--- src/rtl/buffered_ring_pkg.sv ---
// Shared port encoding for the buffered ring node and its arbiter.
package buffered_ring_pkg;

  typedef logic [1:0] port_t;

  localparam port_t PORT_LEFT  = 2'd0;
  localparam port_t PORT_RIGHT = 2'd1;
  localparam port_t PORT_SELF  = 2'd2;
  localparam port_t PORT_NONE  = 2'd3;

  localparam int NUM_PORTS = 3;

  // Round-robin successor over left -> right -> self.
  function automatic port_t next_port(input port_t p);
    return (p == PORT_SELF) ? PORT_LEFT : port_t'(p + 2'd1);
  endfunction

endpackage

--- src/rtl/ring_fifo.sv ---
// Ingress FIFO: push/pop same edge, head visible combinationally, full/empty registered.
// Pushes into a full FIFO are discarded and flagged on overflow_o, even if it pops that cycle.
module ring_fifo #(
  parameter int DATA_W = 32,
  parameter int DEPTH  = 4
) (
  input  logic              clk_i,
  input  logic              rst_ni,
  input  logic              push_i,
  input  logic [DATA_W-1:0] push_dat_i,
  input  logic              pop_i,
  output logic [DATA_W-1:0] head_dat_o,
  output logic              full_o,
  output logic              empty_o,
  output logic              overflow_o
);

  localparam int PTR_W = $clog2(DEPTH);

  logic [DATA_W-1:0] mem_q [DEPTH];
  logic [PTR_W-1:0]  wr_ptr_q, rd_ptr_q;
  logic [PTR_W:0]    cnt_q, cnt_d;
  logic              full_q, empty_q;
  logic              do_push, do_pop;

  assign do_push    = push_i && !full_q;
  assign do_pop     = pop_i && !empty_q;
  assign overflow_o = push_i && full_q;
  assign head_dat_o = mem_q[rd_ptr_q];
  assign full_o     = full_q;
  assign empty_o    = empty_q;

  always_comb begin
    cnt_d = cnt_q;
    if (do_push && !do_pop) begin
      cnt_d = cnt_q + 1'b1;
    end else if (!do_push && do_pop) begin
      cnt_d = cnt_q - 1'b1;
    end
  end

  always_ff @(posedge clk_i or negedge rst_ni) begin
    if (!rst_ni) begin
      wr_ptr_q <= '0;
      rd_ptr_q <= '0;
      cnt_q    <= '0;
      full_q   <= 1'b0;
      empty_q  <= 1'b1;
    end else begin
      if (do_push) wr_ptr_q <= wr_ptr_q + 1'b1;
      if (do_pop)  rd_ptr_q <= rd_ptr_q + 1'b1;
      cnt_q   <= cnt_d;
      full_q  <= (cnt_d == (PTR_W+1)'(DEPTH));
      empty_q <= (cnt_d == '0);
    end
  end

  // Storage needs no reset: a slot is only read after it has been written.
  always_ff @(posedge clk_i) begin
    if (do_push) mem_q[wr_ptr_q] <= push_dat_i;
  end

endmodule

--- src/rtl/buffered_ring_node.sv ---
// 1-D ring node: three buffered ingresses, round-robin one grant per cycle, 2-edge min latency.
// A head waits while its target egress Rdy is low; strobes into a full ingress are dropped and counted.
module buffered_ring_node
  import buffered_ring_pkg::*;
#(
  parameter int DATA_W  = 32,
  parameter int ADDR_W  = 4,
  parameter int NODE_ID = 0,
  parameter int DEPTH   = 4,
  parameter int DROP_W  = 8
) (
  input  logic              shiftInCLK,
  input  logic              shiftInRSTn,
  input  logic [DATA_W-1:0] shiftInLeftData,
  input  logic [DATA_W-1:0] shiftInRightData,
  input  logic [DATA_W-1:0] shiftInData,
  input  logic              shiftInLeftCS,
  input  logic              shiftInRightCS,
  input  logic              shiftInCS,
  output logic              shiftInLeftFull,
  output logic              shiftInRightFull,
  output logic              shiftInFull,
  output logic [DATA_W-1:0] shiftOutLeftData,
  output logic [DATA_W-1:0] shiftOutRightData,
  output logic [DATA_W-1:0] shiftOutData,
  output logic              shiftOutLeftCS,
  output logic              shiftOutRightCS,
  output logic              shiftOutCS,
  input  logic              shiftOutLeftRdy,
  input  logic              shiftOutRightRdy,
  input  logic              shiftOutRdy,
  output logic [1:0]        dataSource,
  output logic [1:0]        outputSelect,
  output logic [DROP_W-1:0] dropCount
);

  logic [DATA_W-1:0]    in_dat   [NUM_PORTS];
  logic [DATA_W-1:0]    head_dat [NUM_PORTS];
  logic [ADDR_W-1:0]    dest     [NUM_PORTS];
  port_t                tgt      [NUM_PORTS];
  logic [NUM_PORTS-1:0] in_cs, egr_rdy, fifo_full, fifo_empty, fifo_ovf, pop, eligible;

  logic                 gnt_vld;
  port_t                gnt_src, gnt_tgt, cand;
  logic [DATA_W-1:0]    gnt_dat;

  logic [NUM_PORTS-1:0] out_cs_q, out_cs_d;
  logic [DATA_W-1:0]    out_dat_q [NUM_PORTS];
  logic [DATA_W-1:0]    out_dat_d [NUM_PORTS];
  port_t                src_q, src_d, sel_q, sel_d, rr_ptr_q, rr_ptr_d;
  logic [DROP_W-1:0]    drop_q, drop_d;
  logic [1:0]           drop_inc;
  logic [DROP_W:0]      drop_sum;

  assign in_dat[0] = shiftInLeftData;
  assign in_dat[1] = shiftInRightData;
  assign in_dat[2] = shiftInData;
  assign in_cs     = {shiftInCS, shiftInRightCS, shiftInLeftCS};
  assign egr_rdy   = {shiftOutRdy, shiftOutRightRdy, shiftOutLeftRdy};

  for (genvar g = 0; g < NUM_PORTS; g++) begin : g_ingress
    ring_fifo #(
      .DATA_W(DATA_W),
      .DEPTH (DEPTH)
    ) u_fifo (
      .clk_i     (shiftInCLK),
      .rst_ni    (shiftInRSTn),
      .push_i    (in_cs[g]),
      .push_dat_i(in_dat[g]),
      .pop_i     (pop[g]),
      .head_dat_o(head_dat[g]),
      .full_o    (fifo_full[g]),
      .empty_o   (fifo_empty[g]),
      .overflow_o(fifo_ovf[g])
    );
  end

  always_comb begin
    eligible = '0;
    for (int i = 0; i < NUM_PORTS; i++) begin
      dest[i] = head_dat[i][DATA_W-1 -: ADDR_W];
      if (int'(dest[i]) < NODE_ID) begin
        tgt[i] = PORT_LEFT;
      end else if (int'(dest[i]) > NODE_ID) begin
        tgt[i] = PORT_RIGHT;
      end else begin
        tgt[i] = PORT_SELF;
      end
      eligible[i] = !fifo_empty[i] && egr_rdy[tgt[i]];
    end
  end

  // First eligible head starting at the pointer wins.
  always_comb begin
    gnt_vld = 1'b0;
    gnt_src = PORT_NONE;
    gnt_tgt = PORT_NONE;
    gnt_dat = '0;
    cand    = rr_ptr_q;
    for (int k = 0; k < NUM_PORTS; k++) begin
      if (!gnt_vld && eligible[cand]) begin
        gnt_vld = 1'b1;
        gnt_src = cand;
        gnt_tgt = tgt[cand];
        gnt_dat = head_dat[cand];
      end
      cand = next_port(cand);
    end
  end

  assign pop = gnt_vld ? (NUM_PORTS'(1) << gnt_src) : '0;

  always_comb begin
    out_cs_d  = '0;
    out_dat_d = out_dat_q;
    src_d     = PORT_NONE;
    sel_d     = PORT_NONE;
    rr_ptr_d  = rr_ptr_q;
    if (gnt_vld) begin
      out_cs_d[gnt_tgt]  = 1'b1;
      out_dat_d[gnt_tgt] = gnt_dat;
      src_d              = gnt_src;
      sel_d              = gnt_tgt;
      rr_ptr_d           = next_port(gnt_src);
    end
  end

  assign drop_inc = 2'(fifo_ovf[0]) + 2'(fifo_ovf[1]) + 2'(fifo_ovf[2]);
  assign drop_sum = {1'b0, drop_q} + (DROP_W+1)'(drop_inc);
  assign drop_d   = drop_sum[DROP_W] ? '1 : drop_sum[DROP_W-1:0];

  always_ff @(posedge shiftInCLK or negedge shiftInRSTn) begin
    if (!shiftInRSTn) begin
      out_cs_q  <= '0;
      out_dat_q <= '{default: '0};
      src_q     <= PORT_NONE;
      sel_q     <= PORT_NONE;
      rr_ptr_q  <= PORT_LEFT;
      drop_q    <= '0;
    end else begin
      out_cs_q  <= out_cs_d;
      out_dat_q <= out_dat_d;
      src_q     <= src_d;
      sel_q     <= sel_d;
      rr_ptr_q  <= rr_ptr_d;
      drop_q    <= drop_d;
    end
  end

  assign shiftInLeftFull   = fifo_full[0];
  assign shiftInRightFull  = fifo_full[1];
  assign shiftInFull       = fifo_full[2];
  assign shiftOutLeftCS    = out_cs_q[0];
  assign shiftOutRightCS   = out_cs_q[1];
  assign shiftOutCS        = out_cs_q[2];
  assign shiftOutLeftData  = out_dat_q[0];
  assign shiftOutRightData = out_dat_q[1];
  assign shiftOutData      = out_dat_q[2];
  assign dataSource        = src_q;
  assign outputSelect      = sel_q;
  assign dropCount         = drop_q;

endmodule

--- config.mk ---
export PLATFORM = asap7
export DESIGN_NAME = buffered_ring_node
export DESIGN_NICKNAME = d
export VERILOG_FILES = /design/src/rtl/buffered_ring_pkg.sv /design/src/rtl/ring_fifo.sv /design/src/rtl/buffered_ring_node.sv
export SDC_FILE = /design/constraint.sdc
export NUM_CORES = 1
export LEC_CHECK = 0
export BUFFER_PORTS_ARGS = -buffer_cell BUFx2_ASAP7_75t_R
export CORE_ASPECT_RATIO = 1.25
export CORE_MARGIN = 2.5
export CORE_UTILIZATION = 55
export CORNER = WC
export DETAILED_ROUTE_END_ITERATION = 8
export HOLD_SLACK_MARGIN = 8.0
export PLACE_DENSITY = 0.79
export SYNTH_ARGS = -nofsm -noshare
export SYNTH_HDL_FRONTEND = slang
export SYNTH_SLANG_ARGS = --single-unit
--- constraint.sdc ---
# times in ps, capacitances in fF
create_clock -name shiftInCLK -period 760 [get_ports shiftInCLK]
set_clock_uncertainty 10 [all_clocks]
set_input_delay 76 -clock shiftInCLK [delete_from_list [all_inputs] [get_ports shiftInCLK]]
set_output_delay 76 -clock shiftInCLK [all_outputs]
set_load 1 [all_outputs]
==> flow_summary.json, run 1 <==
{
  "synth-seq-cells": 491,
  "fp.dieW_um": 28.1,
  "timing.critical_path.to_type": "flop",
  "tritoncts": "built",
  "finalWorstPathRequiredPeriod_ps": 756,
  "route.detailed.vias_per_inst": 7.46,
  "area_delta_synth_final_pct": 13.6,
  "yosys_warnings": 1,
  "design.die.area_um2": 949,
  "antenna_violating_nets_post_route": 0,
  "initial_core_utilization_pct": 55.5,
  "cp_slowest_cell": "DFFASRHQNx1",
  "finalWeightedCongestion": 0.584,
  "clock-root-buffer": "BUFx8",
  "max_stage_delay_on_crit_path_ps": 88,
  "io_buffer_count": 183,
  "crit_required_ps": 860,
  "timing.critical_path.cells": "BUFx6f > NAND2x1 > OA211x2 > OR4x1 > BUFx6f > OA21x2 > OA33x2 > AND4x1 > AO221x1 > BUFx3 > OA211x2 > AO32x1 > XNOR2x2",
  "slew_headroom_pct": 13.8,
  "worst-path-max-fanout": 20,
  "fmax_ghz": 1.32,
  "finalHoldViolCount": 0,
  "clock-sinks": 491,
  "hpwl_mm": 6.09,
  "number_of_placed_instances_taps_included": 3363,
  "max_cap_violations": 0,
  "final_min_period_over_clock_period_pct": 99.4,
  "asyncSetResetFlopFracSynth_pct": 21.8,
  "die_h_um": 33.8,
  "post-place-ws_ps": -35.5,
  "core_area_um2": 658,
  "drive_gt1_share_pct": 30.0,
  "path_clk_slew_ps": 25,
  "netlist_top_cells_area": "DFFHQNx1 31%, AO21x1 14%, DFFASRHQNx1 11%, NOR2x1 11%, OA211x2 6.4%",
  "tritoncts.num_buffers": 26,
  "detail_route.iter0.violations": 706,
  "grt_pass1_vias": 24600,
  "synth.yosys.seq_area_share_pct": 41.7,
  "avgSynthCellArea_um2": 0.124,
  "cell_variety_after_synth": 40,
  "antennaDiodeCount": 0,
  "finalSetupViolations": 0,
  "synthDominantCellAreaShare_pct": 30.6,
  "seq_area_um2": 153,
  "insertion_delay_ps": 144,
  "worst_ep_arrival_time_ps": 856,
  "critPathKind": "reg2reg",
  "multi_input_area_um2": 181,
  "grt-ovfl-total": 0,
  "outcome": "complete, no violations",
  "routedWlPerCell_um": 2.32,
  "dominantRegCellSynth": "DFFHQNx1",
  "path_delay_family": "compound AO/OA/AOI/OAI gates",
  "post_synth_inst_count": 2947,
  "detailedRoute.firstPassIterationCount": 4,
  "timing_worst_slew_pin_value_ps": 276,
  "grt_usage_pct": 10.3,
  "grt_pass1_wl_mm": 13.0,
  "setup_repair_after_global_routing_missed_its_margin": "true",
  "yosysTopAreaCell": "DFFHQNx1",
  "final_core_utilization_pct": 63.1,
  "report.final.slew_viol_count": 0,
  "clockBufferDepth": 3,
  "fillers": 3233,
  "io_pins": 218,
  "timing.final.ws_setup_ps": 4.27,
  "cts_max_level": 1,
  "post-route-drc-count": 0,
  "path_type_of_the_worst_min_delay_path": "in2reg",
  "cp_num_buf_inv": 3,
  "start_kind": "flop",
  "grt_start_max_net_pins": 86,
  "synth_area_um2": 366,
  "nNetsFinal": 3548,
  "holdWs_ps": 14.3,
  "detail_route.wirelength_mm": 8.52,
  "std_cell_rows": 106,
  "num_vias": 27400,
  "final_cell_count_no_fill": 3673
}
==> area by class of cell <==
class,count,share of cell area (%)
clock buffer,37,2.45
timing repair buffer,576,10.7
inverter,316,3.35
multi-input combinational,1891,43.5
sequential,491,36.7
tie,140,1.47
tap,212,1.49
clock inverter,10,0.270
==> final timing paths <==
| check | startpoint | endpoint | slack, ps | cells past startpoint |
|---|---|---|---|---|
| max in group asynchronous | shiftInRSTn | shiftOutRightData[31]$_DFFE_PN0P_ | 620 | 5 |
| min in group asynchronous | shiftInRSTn | dropCount[5]$_DFF_PN0_ | 32 | 5 |
| min reg2reg | shiftOutData[29]$_DFFE_PN0P_ | shiftOutData[29]$_DFFE_PN0P_ | 90 | 2 |
| max reg2reg | g_ingress[1].u_fifo.rd_ptr_q[1]$_DFFE_PN0P_ | g_ingress[2].u_fifo.cnt_q[2]$_DFF_PN0_ | 4 | 13 |
| min | shiftInLeftData[1] | g_ingress[0].u_fifo.mem_q[0][1]$_DFFE_PP_ | 14 | 4 |
| max | g_ingress[1].u_fifo.rd_ptr_q[1]$_DFFE_PN0P_ | g_ingress[2].u_fifo.cnt_q[2]$_DFF_PN0_ | 4 | 13 |
==> through the flow <==
| step | area, um^2 | TNS, ps |
|---|---|---|
| finish | 415 | 0 |
| global route | 415 | -209 |
| CTS | 413 | 0 |
| detailed placement | 384 | -1632 |
| global placement | 384 | -1232 |
| floorplan | 372 | -18.0 |
==> sequential cells by signal, summed over array words and instances (netlist names) <==
register,count
g_ingress.u_fifo.rd_ptr_q,6
shiftOutRightData,32
g_ingress.u_fifo.cnt_q,9
g_ingress.u_fifo.full_o,3
outputSelect,2
out_cs_q,2
g_ingress.u_fifo.empty_o,3
g_ingress.u_fifo.mem_q,384
dataSource,2
shiftOutData,32
g_ingress.u_fifo.wr_ptr_q,6
rr_ptr_q,2
dropCount,8
==> synthesized netlist by cell type (3+ instances only) <==
library cell / n
BUFx2: 236
AO222x2: 13
AND3x1: 26
XOR2x2: 3
XNOR2x2: 14
AND2x2: 79
OAI21x1: 12
AO21x1: 604
AO31x2: 3
NOR3x1: 3
AND4x1: 10
AOI221x1: 3
DFFASRHQNx1: 107
BUFx3: 5
AO22x1: 3
OR4x1: 11
NAND2x1: 169
XNOR2x1: 7
NOR2x1: 455
BUFx6f: 5
INVx1: 314
AOI211x1: 3
OR3x1: 108
OR2x2: 38
OA211x2: 200
AO221x1: 29
OA21x2: 50
AO32x1: 38
DFFHQNx1: 384
==> worst reg2reg max path, delay by kind of cell, from the launching register on <==
family	cells	stage delay, ps
xor+xnor	1	44
flops	1	88
compound gates	6	320
buf+inv	3	119
simple gates	3	141
==> timing repair <==
item,in CTS,in global routing
hold buffers,229,26
gates cloned,0,0
pin swaps,1,7
hold endpoints to repair,439,64
setup buffers,2,6
setup endpoints to repair,77,59
==> kinds of logic after synthesis <==
kind of cell / synth area share, %
AO/OA/AOI/OAI: 26.5
adder cells (fa/ha/maj): 0.112
AND/OR/NAND/NOR: 21.7
buffers and inverters: 8.84
XOR/XNOR: 1.08
flip-flops: 41.7
other: 0.0239
==> per-layer routing <==
metal	GRT usage (%)	vias to the layer above	wire [um]
M1	-	10700	-
M5	2.38	6	292
M4	2.42	182	1120
M6	0	0	2
M2	23.5	14600	2910
M3	21.7	1972	4200
M7	0	-	0
==> cells in the final DEF (no fill, tap or decap), drive strengths merged, types with 10 or more instances in the layout <==
| cell type | n |
|---|---|
| OR2 | 38 |
| NOR2 | 455 |
| AND3 | 26 |
| AO21 | 604 |
| AND2 | 79 |
| OA21 | 50 |
| DFFHQN | 384 |
| TIEHI | 107 |
| AO222 | 13 |
| OAI21 | 12 |
| AO221 | 29 |
| INV | 325 |
| AND4 | 10 |
| AO32 | 38 |
| NAND2 | 170 |
| TIELO | 33 |
| DFFASRHQN | 107 |
| OR3 | 108 |
| OA211 | 200 |
| BUF | 613 |
| XNOR2 | 21 |
| OR4 | 11 |
Power of run 1 is left out: the tool's default activity adds up to more than one toggle a clock period on the data nets, which glitch-free logic cannot reach.
==> run 2, diff against run 1 <==
- SYNTH_HIERARCHICAL: unset -> 1
- SYNTH_MINIMUM_KEEP_SIZE: unset -> 0
==> run 2 against run 1 <==
Effect of this change:
- the run now ends with setup timing unresolved
- design area grew 3.8%
- critical path depth rose by 4
- register-to-register slack worse by 78 ps
- synthesized cell count grew 3.5%
- cell count is 3.9% higher
- hold slack worse by 1.4 ps
- routed wire length increased by 6.0%
- utilization is essentially flat
- first-iteration DRC count rose by 11%
- global-route usage is 0.19 points higher
- die area is 3.3% higher
- largest cell class unchanged
==> flow_summary.json, run 2 <==
{
  "synth.yosys.seq_area_share_pct": 40.2,
  "holdWs_ps": 12.9,
  "synth_area_um2": 380,
  "timing.critical_path.to_type": "flop",
  "grt_pass1_wl_mm": 13.7,
  "nNetsFinal": 3688,
  "num_vias": 28600,
  "report.final.slew_viol_count": 0,
  "antennaDiodeCount": 0,
  "finalWeightedCongestion": 0.581,
  "route.detailed.vias_per_inst": 7.50,
  "post-synth-top-count-cell": "AO21x1",
  "grt-ovfl-total": 0,
  "max_cap_violations": 0,
  "yosys_warnings": 35,
  "path_clk_slew_ps": 25,
  "io_pins": 218,
  "final_cell_area_um2": 431,
  "finalHoldViolCount": 0,
  "netlist_top_cells_area": "DFFHQNx1 29%, AO21x1 15%, NOR2x1 11%, DFFASRHQNx1 11%, OA211x2 4.1%",
  "final_min_period_over_clock_period_pct": 110,
  "cell_variety_after_synth": 43,
  "synth-seq-cells": 491,
  "fin_tns_setup_ps": -3636,
  "crit_required_ps": 856,
  "core_area_um2": 683,
  "timing.hold.worst.start": "shiftInLeftData[24]",
  "most_frequent_cells_in_the_layout": "651 x AO21x1, 543 x BUFx2, 491 x NOR2x1, 384 x DFFHQNx1, 310 x INVx1",
  "dominantRegCellSynth": "DFFHQNx1",
  "registers.top_by_ff_count": "g_ingress.u_fifo/mem_q",
  "cts_max_level": 1,
  "mostFrequentLayoutCell": "AO21x1",
  "yosysTopAreaCell": "DFFHQNx1",
  "timing_startpoint_of_the_critical_path": "g_ingress[1].u_fifo/rd_ptr_q[0]$_DFFE_PN0P_",
  "clockBufferDepth": 3,
  "worst-path-max-fanout": 7,
  "timing.final.ws_setup_ps": -73.3,
  "violations_in_the_final_reports": "setup timing",
  "clock-sinks": 491,
  "setup_repair_after_global_routing_missed_its_margin": "true",
  "fmax_ghz": 1.20,
  "grt_pass1_vias": 26000,
  "number_of_flip_flops_in_the_largest_register": 384,
  "timing_worst_slew_pin_value_ps": 305,
  "io_buffer_count": 183,
  "design.die.area_um2": 980,
  "grt_start_max_net_pins": 113,
  "detail_route.wirelength_mm": 9.03,
  "avgSynthCellArea_um2": 0.125,
  "std_cell_rows": 108,
  "path_type_of_the_worst_min_delay_path": "in2reg",
  "grt_usage_pct": 10.5,
  "synthDominantCellAreaShare_pct": 29.5,
  "outcome": "complete, but fails checks",
  "finalSetupViolations": 89,
  "drive_gt1_share_pct": 33.6,
  "slew_headroom_pct": 4.57,
  "number_of_placed_instances_taps_included": 3452,
  "worst_hold_path_cell_count": 4,
  "final_cell_count_no_fill": 3817,
  "critPathKind": "reg2reg",
  "detail_route.iter0.violations": 783,
  "routedWlPerCell_um": 2.36,
  "worst_r2r_path_depth": 17,
  "rr_startpoint": "g_ingress[1].u_fifo/rd_ptr_q[0]$_DFFE_PN0P_",
  "die_h_um": 34.4,
  "post_synth_inst_count": 3051,
  "timing.hold.worst_endpoint": "g_ingress[0].u_fifo/mem_q[0][24]$_DFFE_PP_",
  "rrSetupSlack_ps": -73,
  "synth_commonest_cells": "656 x AO21x1, 493 x NOR2x1, 384 x DFFHQNx1",
  "clock-root-buffer": "BUFx8",
  "fp.dieW_um": 28.5,
  "placedInstanceArea_um2": 391,
  "detailedRoute.firstPassIterationCount": 5,
  "asyncSetResetFlopFracSynth_pct": 21.8,
  "post-route-drc-count": 0,
  "tritoncts": "built",
  "finalWorstPathRequiredPeriod_ps": 833,
  "insertion_delay_ps": 147,
  "area_delta_synth_final_pct": 13.5,
  "tritoncts.num_buffers": 27,
  "antenna_violating_nets_post_route": 0,
  "worst_ep_arrival_time_ps": 929,
  "fillers": 3245,
  "initial_core_utilization_pct": 55.6,
  "crit-reg2reg-capture": "g_ingress[1].u_fifo/empty_o$_DFF_PN1_",
  "start_kind": "flop",
  "hpwl_mm": 6.16
}
run 2: changes by cell type in the layout (fill, tap and decap cells not counted), sizes merged, moves of 9 or more:
cell	before	now
AO221	29	5
AO22	3	12
AND3	26	46
AOI21	0	33
OR3	108	25
NAND2	170	114
OA22	0	19
AND2	79	151
AO21	604	723
AND4	10	25
OAI21	12	3
NOR2	455	494
BUF	613	668
OA211	200	134
run 2: worst max-delay path: stages, from the launching register on:
cell and delay, ps:
DFFASRHQNx1 101, BUFx6f 42, NAND2x1 13, OA211x2 53
AO21x2 48, OR4x1 66, AND4x1 30, OR4x1 65
BUFx3 37, NOR2x2 19, BUFx6f 28, AND3x4 40
AOI21x1 19, AND3x4 54, AND2x4 36, OR5x1 65
INVx1 24, AO31x2 38
run 2: cell type report:
class	count	area [um^2]	share of cell area [%]
clock buffers	39	10.5	2.44
clock inverters	9	1.22	0.284
inverters	322	14.3	3.32
multi-input cells	1971	189	43.8
flip-flops and latches	491	153	35.4
well taps	216	6.30	1.46
tie cells	140	6.12	1.42
repair buffers	629	51.4	11.9
run 2: stage by stage:
stage / setup slack [ps] / util, %
finish: -73.3 / 63.1
global route: -87.3 / 63.1
CTS: -56.2 / 62.7
detailed placement: -61.0 / 57.3
global placement: -47.1 / 57.3
floorplan: -142 / -
run 2: kinds of logic after synthesis:
group	share of synthesized area [%]
fa+ha+maj	0.107
other cells	0.0576
flops	40.2
buf+inv	10.5
xor+xnor	0.971
compound gates	26.7
simple gates	21.5
run 2: how the worst max path moves through the flow:
stage / endpoint / slack (ps) / depth (start not counted)
6_report: g_ingress[1].u_fifo/empty_o$_DFF_PN1_ / -73 / 17
5_1_grt: g_ingress[2].u_fifo/empty_o$_DFF_PN1_ / -87 / 16
4_1_cts: g_ingress[1].u_fifo/empty_o$_DFF_PN1_ / -56 / 16
3_5_place_dp: g_ingress[1].u_fifo/empty_o$_DFF_PN1_ / -61 / 16
3_3_place_gp: g_ingress[2].u_fifo/full_o$_DFF_PN0_ / -47 / 16
2_1_floorplan: g_ingress[2].u_fifo/full_o$_DFF_PN0_ / -142 / 17
run 2: timing repair:
item | 4_1_cts | 5_1_grt
setup buffers | 26 | 8
pin swaps | 35 | 17
endpoints found under the hold margin | 445 | 29
setup endpoints to repair | 87 | 89
cloned | 10 | 2
hold buffers | 257 | 15
run 2: routing by layer:
layer,routed length [um],up-vias,GRT usage (%)
M1,-,11000,-
M2,2890,15500,22.6
M3,4690,1893,23.5
M4,1090,233,2.01
M5,346,4,2.51
M6,3,0,0
M7,0,-,0
Power of run 2 is left out for the same reason.
==> run 3, diff against run 2 <==
- PLACE_DENSITY: 0.79 -> 0.76
- REMOVE_ABC_BUFFERS: unset -> 1
- clock period: 760 -> 965 ps (I/O delays scaled with it)
==> run 3 against run 2 <==
Effect of this change:
- the run still ends with setup timing unresolved
- first-iteration DRC count shrank 11%
- maximum frequency shrank 14%
- cell count shrank 4.3%
- register-to-register slack gained 69 ps
- critical path depth shrank 4
- worst setup slack gained 69 ps
- global-route usage shrank 0.49 points
- via count shrank 4.5%
- sequential share of layout area grew 1.5 points
- non-clock buffer count shrank 164
- hold slack lost 1.0 ps
==> flow_summary.json, run 3 (synthesis gave the netlist of run 2 again) <==
{
  "timing.final.ws_setup_ps": -3.90,
  "critPathKind": "reg2reg",
  "drive_gt1_share_pct": 29.8,
  "maxUsedRoutingLayer": "M6",
  "setup_repair_after_global_routing_missed_its_margin": "true",
  "report.final.slew_viol_count": 0,
  "antenna_violating_nets_post_route": 0,
  "design.die.area_um2": 980,
  "dr_wl_m4_um": 948,
  "timing_worst_slew_pin_value_ps": 247,
  "final_cell_count_no_fill": 3654,
  "most_frequent_cells_in_the_layout": "656 x AO21x1, 493 x NOR2x1, 438 x BUFx2, 384 x DFFHQNx1, 313 x INVx1",
  "std_cell_rows": 108,
  "path_clk_slew_ps": 26,
  "die_h_um": 34.4,
  "timing.critical_path.to_type": "flop",
  "detail_route.wirelength_mm": 8.58,
  "worst-path-max-fanout": 35,
  "final_min_period_over_clock_period_pct": 100,
  "path_type_of_the_worst_min_delay_path": "in2reg",
  "timing.hold.worst.start": "shiftInRightData[31]",
  "finalWorstPathRequiredPeriod_ps": 969,
  "grt_pass1_wl_mm": 13.1,
  "clockBufferDepth": 3,
  "tritoncts.num_buffers": 26,
  "antennaDiodeCount": 0,
  "violations_in_the_final_reports": "setup timing",
  "routedWlPerCell_um": 2.35,
  "insertion_delay_ps": 147,
  "finalWeightedCongestion": 0.586,
  "grt_usage_pct": 10.0,
  "worst_ep_arrival_time_ps": 1059,
  "tritoncts": "built",
  "registers.top_by_ff_count": "g_ingress.u_fifo/mem_q",
  "finalHoldViolCount": 0,
  "mostFrequentLayoutCell": "AO21x1",
  "grt_start_max_net_pins": 77,
  "num_vias": 27300,
  "finalSetupViolations": 5,
  "number_of_flip_flops_in_the_largest_register": 384,
  "clock-root-buffer": "BUFx8",
  "fillers": 3470,
  "io_pins": 218,
  "start_kind": "flop",
  "slew_headroom_pct": 22.7,
  "post-route-drc-count": 0,
  "detail_route.iter0.violations": 700,
  "fin_tns_setup_ps": -7.08,
  "core_area_um2": 683,
  "wl_m3_mm": 4.37,
  "initial_core_utilization_pct": 55.6,
  "crit_required_ps": 1055,
  "grt_pass1_vias": 25000,
  "max_cap_violations": 0,
  "routedLengthm2_mm": 2.96,
  "route.detailed.vias_per_inst": 7.48,
  "fmax_ghz": 1.03,
  "outcome": "complete, but fails checks",
  "io_buffer_count": 183,
  "hpwl_mm": 5.85,
  "clock-sinks": 491,
  "detailedRoute.firstPassIterationCount": 4,
  "rr_startpoint": "g_ingress[1].u_fifo/rd_ptr_q[0]$_DFFE_PN0P_",
  "grt-ovfl-total": 0,
  "number_of_placed_instances_taps_included": 3374,
  "nNetsFinal": 3524,
  "fp.dieW_um": 28.5,
  "area_delta_synth_final_pct": 8.78,
  "post-place-ws_ps": 23.1,
  "cts_max_level": 1,
  "timing_startpoint_of_the_critical_path": "g_ingress[1].u_fifo/rd_ptr_q[0]$_DFFE_PN0P_",
  "postCtsSetupRepairBufs": 0
}
-- run 3: cell types whose count changed in the layout (fill, tap and decap cells not counted), moves of 4 or more --
cell,delta
AO21x2,-5
BUFx3,-18
AO21x1,+5
BUFx2,-105
BUFx6f,-36
BUFx12f,-9
AND2x4,-4
BUFx5,+4
AND2x2,+4
NAND2x1,+4
-- run 3: repair_timing --
| action | CTS | global route |
|---|---|---|
| hold endpoints to repair | 433 | 26 |
| setup endpoints to repair | 0 | 29 |
| hold buffers | 219 | 12 |
-- run 3: critical path: stages, from the launching register on --
cell,delay (ps)
DFFASRHQNx1,95
BUFx6f,61
NAND2x1,20
OA211x2,55
AO21x1,59
OR4x1,94
AND4x1,41
OR4x1,76
OR2x2,54
BUFx2,83
OR4x1,105
BUFx3,84
AND3x1,49
AOI21x1,19
-- run 3: stage by stage --
step	util (%)	hold slack, ps	area (um^2)
finish	60.5	11.9	413
global route	60.5	8.07	413
CTS	60.3	8.12	412
detailed placement	56.3	83.6	384
global placement	56.3	82.6	384
floorplan	-	43.7	360
-- run 3: final timing paths --
path	end	slack (ps)	depth (start not counted)
max in group asynchronous	outputSelect[0]$_DFF_PN1_	783	5
setup reg to reg	shiftOutData[27]$_DFFE_PN0P_	-4	13
hold / removal	g_ingress[1].u_fifo/mem_q[1][31]$_DFFE_PP_	12	3
min in group asynchronous	g_ingress[1].u_fifo/wr_ptr_q[1]$_DFFE_PN0P_	46	5
hold reg to reg	shiftOutData[29]$_DFFE_PN0P_	83	2
setup / recovery	shiftOutData[27]$_DFFE_PN0P_	-4	13
-- run 3: area by class of cell --
cell class                 count  area, um^2  share of cell area (%)
multi-input combinational   1972         187                    45.3
sequential                   491         153                    36.9
timing repair buffer         465        35.1                    8.50
inverter                     322        14.2                    3.45
clock buffer                  40        11.0                    2.65
tap                          216        6.30                    1.52
tie                          140        6.12                    1.48
clock inverter                 8       0.700                   0.169
-- run 3: routing by layer --
layer,vias to the layer above,global-route usage [%]
M7,-,0
M6,0,0
M5,6,2.27
M4,192,2.23
M3,1670,22.0
M2,14800,21.8
M1,10700,-
Power of run 3 is left out for the same reason.
